## src/rtl/hyperbus_rwds_lat_sampler_pkg.sv

```systemverilog
// Shared types and helpers for the HyperBus RWDS latency sampler.
// Holds the control FSM encoding and the sample majority vote.
package hyperbus_rwds_lat_sampler_pkg;

  typedef enum logic [1:0] {
    IDLE,
    COUNT,
    VOTE,
    WAIT_REL
  } state_e;

  localparam int unsigned MaxSamples = 7;

  // Only the low n bits of s take part in the vote.
  function automatic logic majority(logic [6:0] s, int n);
    int ones;
    ones = 0;
    for (int i = 0; i < 7; i++) begin
      if ((i < n) && s[i]) ones++;
    end
    return (ones > (n / 2));
  endfunction

endpackage

```

## src/rtl/hyperbus_rwds_lat_sampler_dual_capture.sv

```systemverilog
// RWDS capture: a negedge flop plus the posedge sample shift register.
// The polarity select picks which edge's view of RWDS gets shifted in.
module hyperbus_rwds_dual_capture #(
  parameter int NumSamples = 3
) (
  input  logic                  tx_clk_90,
  input  logic                  rst_ni,
  input  logic                  rwds,
  input  logic                  pol,
  input  logic                  shift_en,
  input  logic                  clear,
  output logic [NumSamples-1:0] samples
);

  logic neg_q;
  logic bit_sel;

  always_ff @(negedge tx_clk_90 or negedge rst_ni) begin
    if (!rst_ni) begin
      neg_q <= 1'b0;
    end else begin
      neg_q <= rwds;
    end
  end

  // pol=1 takes the value seen at the preceding negedge, pol=0 the live pad.
  assign bit_sel = pol ? neg_q : rwds;

  always_ff @(posedge tx_clk_90 or negedge rst_ni) begin
    if (!rst_ni) begin
      samples <= '0;
    end else if (clear) begin
      samples <= '0;
    end else if (shift_en) begin
      samples <= NumSamples'({samples, bit_sel});
    end
  end

endmodule

```

## src/rtl/hyperbus_rwds_lat_sampler.sv

```systemverilog
// RWDS latency sampler: counts tx_clk_90 edges after CS assertion, samples
// RWDS over a configurable window, majority-votes and reports per chip.
module hyperbus_rwds_lat_sampler
  import hyperbus_rwds_lat_sampler_pkg::*;
#(
  parameter int NumChips     = 2,
  parameter int EdgeIdxWidth = 4,
  parameter int NumSamples   = 3
) (
  input  logic                                              tx_clk_90,
  input  logic                                              rst_ni,
  input  logic [EdgeIdxWidth-1:0]                           cfg_edge_idx_i,
  input  logic                                              cfg_edge_pol_i,
  input  logic [NumChips-1:0]                               hyper_cs_ni,
  input  logic                                              hyper_rwds_i,
  output logic                                              rwds_sample_o,
  output logic                                              rwds_valid_o,
  output logic [((NumChips > 1) ? $clog2(NumChips) : 1)-1:0] rwds_chip_o,
  output logic [NumChips-1:0]                               rwds_lat_o,
  output logic                                              abort_o,
  output logic                                              cs_err_o
);

  localparam int ChipW    = (NumChips > 1) ? $clog2(NumChips) : 1;
  localparam int CntWidth = EdgeIdxWidth + 3;

  state_e                  state_q;
  logic [CntWidth-1:0]     cnt_q;
  logic [EdgeIdxWidth-1:0] idx_q;
  logic                    pol_q;
  logic [ChipW-1:0]        chip_q;

  logic                    cs_act;
  logic [NumChips-1:0]     cs_low;
  logic                    multi_low;
  logic [ChipW-1:0]        act_chip;
  logic [EdgeIdxWidth-1:0] idx_cur;
  logic                    pol_cur;
  logic [CntWidth-1:0]     win_lo;
  logic [CntWidth-1:0]     win_hi;
  logic                    sample_en;
  logic                    last_sample;
  logic                    cap_clear;
  logic [NumSamples-1:0]   samples;
  logic                    vote;

  assign cs_act    = ~&hyper_cs_ni;
  assign cs_low    = ~hyper_cs_ni;
  assign multi_low = |(cs_low & (cs_low - NumChips'(1)));

  always_comb begin
    act_chip = '0;
    for (int i = NumChips - 1; i >= 0; i--) begin
      if (!hyper_cs_ni[i]) act_chip = ChipW'(i);
    end
  end

  // The IDLE->COUNT edge is already a sampling edge for idx=0, so it has to
  // use the incoming configuration rather than the latched one.
  assign idx_cur = (state_q == IDLE) ? cfg_edge_idx_i : idx_q;
  assign pol_cur = (state_q == IDLE) ? cfg_edge_pol_i : pol_q;
  assign win_lo  = CntWidth'(idx_cur);
  assign win_hi  = win_lo + CntWidth'(NumSamples - 1);

  assign sample_en   = cs_act && ((state_q == IDLE) || (state_q == COUNT)) &&
                       (cnt_q >= win_lo) && (cnt_q <= win_hi);
  assign last_sample = sample_en && (cnt_q == win_hi);

  // Samples are emptied whenever a transaction ends so IDLE always starts clean.
  assign cap_clear = (state_q == VOTE) || ((state_q == COUNT) && !cs_act);

  hyperbus_rwds_dual_capture #(
    .NumSamples(NumSamples)
  ) u_capture (
    .tx_clk_90(tx_clk_90),
    .rst_ni   (rst_ni),
    .rwds     (hyper_rwds_i),
    .pol      (pol_cur),
    .shift_en (sample_en),
    .clear    (cap_clear),
    .samples  (samples)
  );

  assign vote = majority(7'(samples), NumSamples);

  always_ff @(posedge tx_clk_90 or negedge rst_ni) begin
    if (!rst_ni) begin
      state_q       <= IDLE;
      cnt_q         <= '0;
      idx_q         <= '0;
      pol_q         <= 1'b0;
      chip_q        <= '0;
      rwds_sample_o <= 1'b0;
      rwds_valid_o  <= 1'b0;
      rwds_chip_o   <= '0;
      rwds_lat_o    <= '0;
      abort_o       <= 1'b0;
      cs_err_o      <= 1'b0;
    end else begin
      rwds_valid_o <= 1'b0;
      abort_o      <= 1'b0;
      if (multi_low) cs_err_o <= 1'b1;

      case (state_q)
        IDLE: begin
          if (cs_act) begin
            idx_q   <= cfg_edge_idx_i;
            pol_q   <= cfg_edge_pol_i;
            chip_q  <= act_chip;
            cnt_q   <= CntWidth'(1);
            state_q <= last_sample ? VOTE : COUNT;
          end
        end

        COUNT: begin
          if (!cs_act) begin
            state_q <= IDLE;
            cnt_q   <= '0;
            abort_o <= 1'b1;
          end else begin
            if (cnt_q != {CntWidth{1'b1}}) cnt_q <= cnt_q + CntWidth'(1);
            if (last_sample) state_q <= VOTE;
          end
        end

        VOTE: begin
          rwds_sample_o      <= vote;
          rwds_valid_o       <= 1'b1;
          rwds_chip_o        <= chip_q;
          rwds_lat_o[chip_q] <= vote;
          cnt_q              <= '0;
          // One result per CS assertion: hold off until CS is seen released.
          state_q            <= cs_act ? WAIT_REL : IDLE;
        end

        WAIT_REL: begin
          if (!cs_act) state_q <= IDLE;
        end

        default: state_q <= IDLE;
      endcase
    end
  end

endmodule

```

## config.mk

```make
export PLATFORM = asap7
export DESIGN_NAME = hyperbus_rwds_lat_sampler
export DESIGN_NICKNAME = d
export VERILOG_FILES = /design/src/rtl/hyperbus_rwds_lat_sampler_pkg.sv /design/src/rtl/hyperbus_rwds_lat_sampler_dual_capture.sv /design/src/rtl/hyperbus_rwds_lat_sampler.sv
export SDC_FILE = /design/constraint.sdc
export NUM_CORES = 1
export LEC_CHECK = 0
export BUFFER_PORTS_ARGS = -buffer_cell BUFx2_ASAP7_75t_R
export CORE_ASPECT_RATIO = 0.9
export CORE_MARGIN = 1
export CORE_UTILIZATION = 54
export CORNER = BC
export CTS_BUF_LIST = BUFx16f_ASAP7_75t_R
export CTS_CLUSTER_SIZE = 10
export DETAILED_ROUTE_END_ITERATION = 8
export GPL_ROUTABILITY_DRIVEN = 0
export PLACE_DENSITY = 0.87
export SYNTH_ARGS = -nofsm -noshare
export SYNTH_HDL_FRONTEND = slang
export SYNTH_SLANG_ARGS = --single-unit
```

## constraint.sdc

```tcl
# times in ps, capacitances in fF
create_clock -name tx_clk_90 -period 250 [get_ports tx_clk_90]
set_input_delay 37.5 -clock tx_clk_90 [delete_from_list [all_inputs] [get_ports tx_clk_90]]
set_output_delay 37.5 -clock tx_clk_90 [all_outputs]
set_load 2 [all_outputs]
```

==> results of run 1 <==
-- synthesized netlist by cell type (2+ instances only) --
library cell and number:
AND2x2 4, AND3x1 9, AO211x2 3, AO21x1 22, AO21x2 2, AO32x1 5
AOI21x1 8, BUFx12f 2, BUFx2 2, DFFASRHQNx1 26, INVx1 26, MAJx2 2
NAND2x1 12, NOR2x1 13, OA211x2 7, OA21x2 11, OAI21x1 6, OR2x2 4
OR3x1 11, OR4x1 2, OR5x1 2, XNOR2x2 2
-- through the flow --
| step | TNS (ps) | area [sq um] | hold WS, ps | std cells |
|---|---|---|---|---|
| 2_1_floorplan | 0 | 26.6 | 20.6 | 215 |
| 3_3_place_gp | 0 | 29.0 | 37.0 | 279 |
| 3_5_place_dp | 0 | 29.0 | 37.5 | 279 |
| 4_1_cts | 0 | 30.0 | 18.1 | 283 |
| 5_1_grt | -5.16 | 30.6 | 18.6 | 289 |
| 6_report | -0.0264 | 30.6 | 17.8 | 289 |
-- metal layers --
metal	routed length, um	global-route usage
M2	177	0.183
M3	243	0.163
M4	60	0.0139
M5	11	0.0199
M6	0	0
M7	0	0
-- state kept, by name (all words and copies together), names as in the netlist --
signal             count
abort_o                1
chip_q                 1
cnt_q                  7
cs_err_o               1
idx_q                  4
pol_q                  1
rwds_chip_o            1
rwds_lat_o             2
rwds_sample_o          1
rwds_valid_o           1
state_q                2
u_capture.neg_q        1
u_capture.samples      3
-- worst reg2reg max path: stages (launching register included) --
cell,delay (ps)
DFFASRHQNx1,45
BUFx6f,19
AND3x1,26
OR2x2,19
XNOR2x2,27
OR3x1,23
AOI221x1,30
AO211x2,29
OA211x2,19
-- final timing paths --
check                                from                    to  slack [ps]
max in group asynchronous          rst_ni       u_capture.neg_q         119
min reg2reg                      cs_err_o              cs_err_o          38
max                            state_q[1]  u_capture.samples[0]       -0.03
min in group asynchronous          rst_ni              cs_err_o          27
max reg2reg                    state_q[1]  u_capture.samples[0]       -0.03
min                        hyper_cs_ni[0]              cs_err_o          18
-- power by group through the flow --
stage                     sequential, mW  combinational [mW]  clock [mW]
after global placement             0.271               0.554     0.00219
after global routing               0.274               0.609       0.181
after CTS                          0.270               0.565       0.176
after detailed placement           0.271               0.562     0.00219
final                              0.271               0.587       0.176
after floorplan                    0.269               0.505     0.00219
-- what timing repair did --
item                                    in CTS  in global routing
endpoints found under the setup margin       0                  3
endpoints found under the hold margin        0                  0
setup buffers                                0                  5
-- logic make-up (layout without fill, tap and decap cells) --
kind of cell / after synthesis / count (layout) / share of synthesized area
buf+inv: 32 / 60 / 0.0801
simple gates: 61 / 61 / 0.220
fa+ha+maj: 2 / 2 / 0.0103
flops: 26 / 26 / 0.387
other cells: 1 / 26 / 0.00172
xor+xnor: 2 / 2 / 0.0126
compound gates: 66 / 66 / 0.289
-- placed cells by master, fill, tap and decap left out --
cell / instances
AOI211x1: 1
BUFx2: 17
NOR2x1: 13
OAI21x1: 6
OA211x2: 7
OR4x1: 2
AOI21x1: 8
AND4x1: 1
AO211x2: 3
BUFx16f: 3
AOI221x1: 1
AND3x1: 9
OR5x1: 2
AO21x1: 22
AO21x2: 2
XNOR2x2: 2
AND2x4: 1
DFFASRHQNx1: 26
INVx3: 1
AND2x2: 4
AO32x1: 5
AND5x1: 1
NAND2x1: 12
NAND3x1: 1
TIEHIx1: 26
BUFx6f: 3
OR3x1: 11
OA21x2: 11
INVx1: 26
BUFx3: 10
OR2x2: 4
MAJx2: 2
-- area by class of cell --
class | instances | area (sq um) | area share
multi-input cells | 131 | 13.5 | 0.443
flip-flops and latches | 26 | 9.86 | 0.322
repair buffers | 30 | 2.55 | 0.0834
well taps | 46 | 1.34 | 0.0438
tie cells | 26 | 1.14 | 0.0372
inverters | 25 | 1.09 | 0.0357
clock buffers | 3 | 0.962 | 0.0314
clock inverters | 2 | 0.117 | 0.00381
==> flow_metrics.tcl, run 1 <==
set metrics [dict create \
    cp.arrival_ps 265 \
    fin_util 0.686 \
    power_mw 1.03 \
    crit_family "compound AO/OA/AOI/OAI gates" \
    clockPowerShare 0.171 \
    cts_buffer_depth 2 \
    via_count 1997 \
    diodes 0 \
    die_area_sq_um 78.7 \
    seqPwrFrac 0.262 \
    firstDrtPassIters 3 \
    hold_buffers 0 \
    min_delay_path_depth 2 \
    cts_sinks 26 \
    drtAntennaViolNets 0 \
    syn_to_final_growth_pct 20.1 \
    nets 254 \
    clock_latency_ps 36 \
    synthTopCellsByArea "DFFASRHQNx1 39%, AO21x1 7.6%, INVx1 4.5%" \
    worst_ep_required_time_ps 265 \
    critPathLaunchType "flip-flop" \
    crit_chain "BUFx6f > AND3x1 > OR2x2 > XNOR2x2 > OR3x1 > AOI221x1 > AO211x2 > OA211x2" \
    switching_share 0.388 \
    cts_tree "built" \
    cp_slowest_cell "DFFASRHQNx1" \
    fmax_mhz 4000 \
    tightest_slew_ps 63.6 \
    slew_viol_final 0 \
    fillers 213 \
    violations "negative setup slack" \
    ir_worst_vdd_mv 11.8 \
    root_buffer "BUFx16f" \
    ys_ff_latch 26 \
    worstRegToRegCells 8 \
    ys_types 31 \
    path_buf_inv 1 \
    start_util 0.571 \
    drcViolationCount 0 \
    fp.coreArea_sq_um 44.6 \
    combPwrFrac 0.567 \
    grt_pass1_wl_um 782 \
    routed_via_density 6.91 \
    num_rows 23 \
    setup_viol 1 \
    synth_area_sq_um 25.5 \
    syn_area_per_cell_sq_um 0.134 \
    drt-total-wl_um 493 \
    ys_seq_area_frac 0.387 \
    power_density_mw_per_mm2 33800 \
    avgRoutedWirePerCell_um 1.71 \
    drv_cap 0 \
    synthCells 190 \
    rsz0062_at_grt "yes" \
    io_pins 17 \
    p_leak_nw 16.2 \
    finalCritPeriodShare 1.00 \
    setup_ws_ps -0.0264 \
    max_stage_delay_ps 45 \
    grt_pass1_vias 1722 \
    finClkSkew_ps 7.34 \
    ys.flop_type "DFFASRHQNx1" \
    fin_crit_ps 250 \
    critical_path_class "reg2reg" \
    cp_max_fo 10 \
    hold_viol_final 0 \
    cts_buffers 3 \
    io_buffers 16 \
    outcome "finished, violations left" \
    die-height_um 8.52 \
    place_hpwl_um 370 \
    dp_slack_ps 2.37 \
    worstSetupPathDepth 8 \
    hold_class "in2reg" \
    htree_num_levels 1 \
    relSlewSlack 0.801 \
    fp.dieW_um 9.24 \
    path_clk_slew_ps 11 \
    grt_util_all_layers 0.0784 \
    grt-ovfl-total 0 \
    yosys.area.top_type "DFFASRHQNx1" \
    grt_max_degree 26 \
    p_sw_uw 401 \
    drt_iter0_drc 32 \
    intPower_uw 633 \
    synth.top_cell.area_share 0.387 \
    yosys_warnings 1 \
    layout-drive-gt1-share 0.288 \
    async_flop_share 1.00 \
    post_cts_resized 0 \
    crit_path_end_kind "flip-flop" \
]
Note: power is estimated with default switching activity, not from simulation.
==> inputs of run 2 (changes only) <==
==> constraint.sdc (replaced) <==
# times in ps, capacitances in fF
create_clock -name tx_clk_90 -period 250 [get_ports tx_clk_90]
set_input_delay 12.5 -clock tx_clk_90 [delete_from_list [all_inputs] [get_ports tx_clk_90]]
set_output_delay 12.5 -clock tx_clk_90 [all_outputs]
set_load 2 [all_outputs]
==> run 2 against run 1 <==
The run ends with negative hold slack unresolved. Clock power about the same. Sequential share of layout area decreased by 0.30 points. Clock skew increased by 0.13 ps. Worst setup slack improved by 0.64 ps. Sequential power about the same. Design area increased by 0.95%. Core utilization increased by 0.65 points. First-iteration DRC count increased by 59%. Cell count increased by 1.4%. Routed wire length unchanged. Global-route usage about the same. Fmax increased by 0.26%. Largest power group unchanged.
==> flow_metrics.tcl, run 2 (synthesis gave the netlist of run 1 again) <==
set metrics [dict create \
    slew_viol_final 0 \
    wl_m2_um 176 \
    multiInputGateArea_sq_um 13.5 \
    rrSetupSlack_ps 0.6 \
    cp.arrival_ps 265 \
    tightest_slew_ps 63.1 \
    place_inst 279 \
    syn_to_final_growth_pct 21.2 \
    fp.coreArea_sq_um 44.6 \
    drv_cap 0 \
    via_count 2001 \
    violations "negative hold slack" \
    nets 258 \
    rsz0062_at_grt "yes" \
    finalCritPeriodShare 0.998 \
    firstDrtPassIters 3 \
    cts_tree "built" \
    fin_crit_ps 249 \
    worst_ep_required_time_ps 266 \
    relSlewSlack 0.803 \
    finalNonFillerCells 293 \
    outcome "finished, violations left" \
    drcViolationCount 0 \
    fp.dieW_um 9.24 \
    drtAntennaViolNets 0 \
    io_buffers 16 \
    reg_top3 "cnt_q (7), idx_q (4), u_capture.samples (3)" \
    diodes 0 \
    layout-drive-gt1-share 0.300 \
    clock_latency_ps 36 \
    num_rows 23 \
    cp_max_fo 10 \
    post_cts_resized 0 \
    hold_viol_final 1 \
    grt-ovfl-total 0 \
    p_leak_nw 16.5 \
    crit_path_end_kind "flip-flop" \
    critPathLaunchType "flip-flop" \
    die_area_sq_um 78.7 \
    routed-wl-m3_um 244 \
    cts_buffers 3 \
    avgRoutedWirePerCell_um 1.68 \
    place_hpwl_um 370 \
    io_pins 17 \
    top_register "cnt_q" \
    critical_path_class "reg2reg" \
    cts_buffer_depth 2 \
    seq_area_sq_um 9.86 \
    largest_reg_flops 7 \
    m4_length_um 60 \
    hold_class "in2reg" \
    grt_pass1_vias 1737 \
    drt-total-wl_um 493 \
    final_cell_mix "26 x INVx1, 26 x DFFASRHQNx1, 26 x TIEHIx1" \
    htree_num_levels 1 \
    drt_iter0_drc 51 \
    ir_worst_vdd_mv 11.8 \
    fin_util 0.693 \
    whs_ps -0.129 \
    grt_max_degree 26 \
    power_density_mw_per_mm2 33500 \
    path_clk_slew_ps 10 \
    fillers 215 \
    grt_pass1_wl_um 784 \
    finClkSkew_ps 7.47 \
    grt_util_all_layers 0.0785 \
    die-height_um 8.52 \
    start_util 0.571 \
    fmax_mhz 4010 \
    routed_via_density 6.83 \
    setup_viol 0 \
    root_buffer "BUFx16f" \
    cts_sinks 26 \
]
run 2: cell count changes in the layout (fill, tap and decap cells not counted), sizes merged:
cell  before  now
BUF       33   37
run 2: cell type report:
| cell class | instances | area share |
|---|---|---|
| multi-input cells | 131 | 0.438 |
| flip-flops and latches | 26 | 0.319 |
| repair buffers | 34 | 0.0920 |
| well taps | 46 | 0.0434 |
| tie cells | 26 | 0.0368 |
| inverters | 25 | 0.0354 |
| clock buffers | 3 | 0.0311 |
| clock inverters | 2 | 0.00378 |
run 2: per-layer routing:
layer / up-vias / part of all wire / GRT usage
M1: 751 / - / -
M2: 1083 / 0.36 / 0.185
M3: 151 / 0.49 / 0.164
M4: 16 / 0.12 / 0.0129
M5: 0 / 0.022 / 0.0188
M6: 0 / 0 / 0
M7: - / 0 / 0
run 2: what timing repair did:
item	4_1_cts	5_1_grt
hold buffers	4	0
setup endpoints to repair	0	3
hold endpoints to repair	3	0
setup buffers	0	5
run 2: worst max-delay path, cell delays in order (launching register included):
cell         delay [ps]
DFFASRHQNx1          45
BUFx6f               19
AND3x1               25
OR2x2                18
XNOR2x2              27
OR3x1                22
AOI221x1             30
AO211x2              28
OA211x2              19
run 2: path summary, 6_finish.rpt:
path / depth (start not counted) / startpoint / end
max in group asynchronous: 1 / rst_ni / u_capture.neg_q
max: 8 / state_q[1] / u_capture.samples[0]
min reg2reg: 1 / rwds_lat_o[0] / rwds_lat_o[0]
min: 2 / cfg_edge_idx_i[1] / idx_q[1]
max reg2reg: 8 / state_q[1] / u_capture.samples[0]
min in group asynchronous: 2 / rst_ni / rwds_chip_o
run 2: power by group:
group	internal (mW)	total, mW	leakage (nW)	switching (mW)
Clock	0.113	0.175	1.04	0.0626
Sequential	0.217	0.271	2.90	0.0534
Combinational	0.304	0.588	12.5	0.284
Total	0.634	1.03	16.5	0.400
run 2: metrics by stage:
step	worst slack (ps)	TNS, ps	area [sq um]	power (mW)
2_1_floorplan	11.5	0	26.6	0.777
3_3_place_gp	7.96	0	29.0	0.827
3_5_place_dp	2.37	0	29.0	0.836
4_1_cts	0.935	0	30.3	1.01
5_1_grt	-3.21	-5.16	30.9	1.07
6_report	0.610	0	30.9	1.03
==> inputs of run 3 (changes only) <==
--- a/config.mk
+++ b/config.mk
@@ -14,7 +14,7 @@
 export CTS_CLUSTER_SIZE = 10
 export DETAILED_ROUTE_END_ITERATION = 8
 export GPL_ROUTABILITY_DRIVEN = 0
-export PLACE_DENSITY = 0.87
+export PLACE_DENSITY = 0.83
 export SYNTH_ARGS = -nofsm -noshare
 export SYNTH_HDL_FRONTEND = slang
 export SYNTH_SLANG_ARGS = --single-unit
==> run 3 against run 2 <==
The flow still finishes with violations (negative hold slack). Critical endpoint is now u_capture.samples[1]. Power decreased by 1.8%. Largest cell class unchanged. Core utilization fell by 0.65 points. Sequential power about the same.
==> flow_metrics.tcl, run 3 (synthesis gave the netlist of run 1 again) <==
set metrics [dict create \
    outcome "finished, violations left" \
    violations "negative hold slack" \
    setup_viol 0 \
    clock_latency_ps 37 \
    multiInputGateArea_sq_um 13.5 \
    drtAntennaViolNets 0 \
    crit_chain "BUFx6f > AND2x4 > AO21x2 > OA211x2 > OAI21x1 > AND5x1 > AO211x2 > OA211x2" \
    firstDrtPassIters 3 \
    r2r_start "state_q[1]" \
    combPwrFrac 0.563 \
    finalNonFillerCells 290 \
    tightest_slew_ps 59.4 \
    crit_path_frequent_cell "OA211x2" \
    slew_viol_final 0 \
    hold_viol_final 2 \
    fmax_mhz 4040 \
    finClkSkew_ps 8.03 \
    drv_cap 0 \
    fp.coreArea_sq_um 44.6 \
    top_register "cnt_q" \
    num_rows 23 \
    cts_buffers 3 \
    fp.dieW_um 9.24 \
    grt_max_degree 26 \
    rrSetupSlack_ps 3 \
    ir_worst_vdd_mv 12.5 \
    cts_tree "built" \
    tns_ps 0 \
    switching_share 0.388 \
    drcViolationCount 0 \
    root_buffer "BUFx16f" \
    clockPowerShare 0.172 \
    setup_ws_ps 2.72 \
    seqPwrFrac 0.265 \
    critPathLaunchType "flip-flop" \
    fin_crit_ps 247 \
    drt-total-wl_um 477 \
    place_inst 278 \
    cp_max_fo 10 \
    final_cell_mix "26 x INVx1, 26 x DFFASRHQNx1, 26 x TIEHIx1" \
    cp_slowest_cell "DFFASRHQNx1" \
    finalCritPeriodShare 0.989 \
    htree_num_levels 1 \
    via_count 1987 \
    hold_class "in2async" \
    diodes 0 \
    avgRoutedWirePerCell_um 1.64 \
    power_density_mw_per_mm2 33200 \
    p_sw_uw 394 \
    die-height_um 8.52 \
    routed_via_density 6.85 \
    seq_area_sq_um 9.86 \
    io_buffers 16 \
    grt-ovfl-total 0 \
    worst_ep_required_time_ps 266 \
    grt_pass1_vias 1756 \
    cp.arrival_ps 263 \
    layout-drive-gt1-share 0.291 \
    drt_iter0_drc 50 \
    grt_util_all_layers 0.0775 \
    rsz0062_at_grt "no" \
    fillers 236 \
    intPower_uw 621 \
    start_util 0.571 \
    cts_buffer_depth 2 \
    max_stage_delay_ps 47 \
    largest_reg_flops 7 \
    path_clk_slew_ps 14 \
    relSlewSlack 0.814 \
    io_pins 17 \
    nets 255 \
    dp_slack_ps 5.46 \
    crit_path_end_kind "flip-flop" \
    place_hpwl_um 367 \
    syn_to_final_growth_pct 20.1 \
    die_area_sq_um 78.7 \
    whs_ps -0.548 \
    r2r-end "u_capture.samples[1]" \
    cts_sinks 26 \
    p_leak_nw 16.1 \
    worstRegToRegCells 8 \
    reg_top3 "cnt_q (7), idx_q (4), u_capture.samples (3)" \
    critical_path_class "reg2reg" \
    fin_util 0.686 \
    grt_pass1_wl_um 782 \
]
-- run 3: cell types whose count changed in the layout (fill, tap and decap cells not counted), sizes merged --
cell | before | now
BUF | 37 | 34
-- run 3: final cells by class --
class / count / area share
Tie cell: 26 / 0.0372
Clock inverter: 2 / 0.00381
Tap cell: 46 / 0.0438
Multi-Input combinational cell: 131 / 0.443
Sequential cell: 26 / 0.322
Timing Repair Buffer: 31 / 0.0834
Inverter: 25 / 0.0357
Clock buffer: 3 / 0.0314
-- run 3: metrics by stage --
| stage | total power [mW] | area [sq um] |
|---|---|---|
| after floorplan | 0.777 | 26.6 |
| after global placement | 0.825 | 28.9 |
| after detailed placement | 0.834 | 28.9 |
| after CTS | 1.01 | 30.4 |
| after global routing | 1.05 | 30.6 |
| final | 1.02 | 30.6 |
-- run 3: worst max path at each step --
| stage | start | endpoint | slack [ps] | depth (start not counted) |
|---|---|---|---|---|
| after detailed placement | state_q[1] | u_capture.samples[1] | 5 | 8 |
| final | state_q[1] | u_capture.samples[1] | 3 | 8 |
| after global routing | state_q[1] | u_capture.samples[1] | 0.02 | 8 |
| after CTS | state_q[1] | u_capture.samples[1] | 2 | 8 |
| after floorplan | state_q[1] | u_capture.samples[1] | 12 | 8 |
| after global placement | state_q[1] | u_capture.samples[2] | 6 | 8 |
-- run 3: layer usage --
| metal | share of wire | routed length (um) | GRT usage | up-vias |
|---|---|---|---|---|
| M3 | 0.50 | 239 | 0.162 | 109 |
| M6 | 0 | 0 | 0 | 0 |
| M5 | 0.027 | 13 | 0.0188 | 0 |
| M2 | 0.39 | 188 | 0.179 | 1116 |
| M1 | - | - | - | 745 |
| M4 | 0.075 | 36 | 0.0160 | 17 |
| M7 | 0 | 0 | 0 | - |
-- run 3: power by group through the flow --
stage          combinational [mW]  sequential, mW  clock (mW)
3_3_place_gp                0.553           0.270     0.00219
3_5_place_dp                0.561           0.271     0.00219
6_report                    0.572           0.269       0.175
2_1_floorplan               0.505           0.269     0.00219
5_1_grt                     0.593           0.273       0.180
4_1_cts                     0.565           0.268       0.176
-- run 3: timing repair --
action | 4_1_cts | 5_1_grt
setup buffers | 0 | 1
hold endpoints to repair | 5 | 0
hold buffers | 6 | 0
setup endpoints to repair | 0 | 3
resized for setup | 0 | 0
-- run 3: worst max-delay path: cells and delay by family, from the launching register on --
family                 cells  cell delay, ps
AOI/OAI and AO/OA          5             103
and+or+nand+nor            2              60
DFF                        1              47
buffers and inverters      1              21
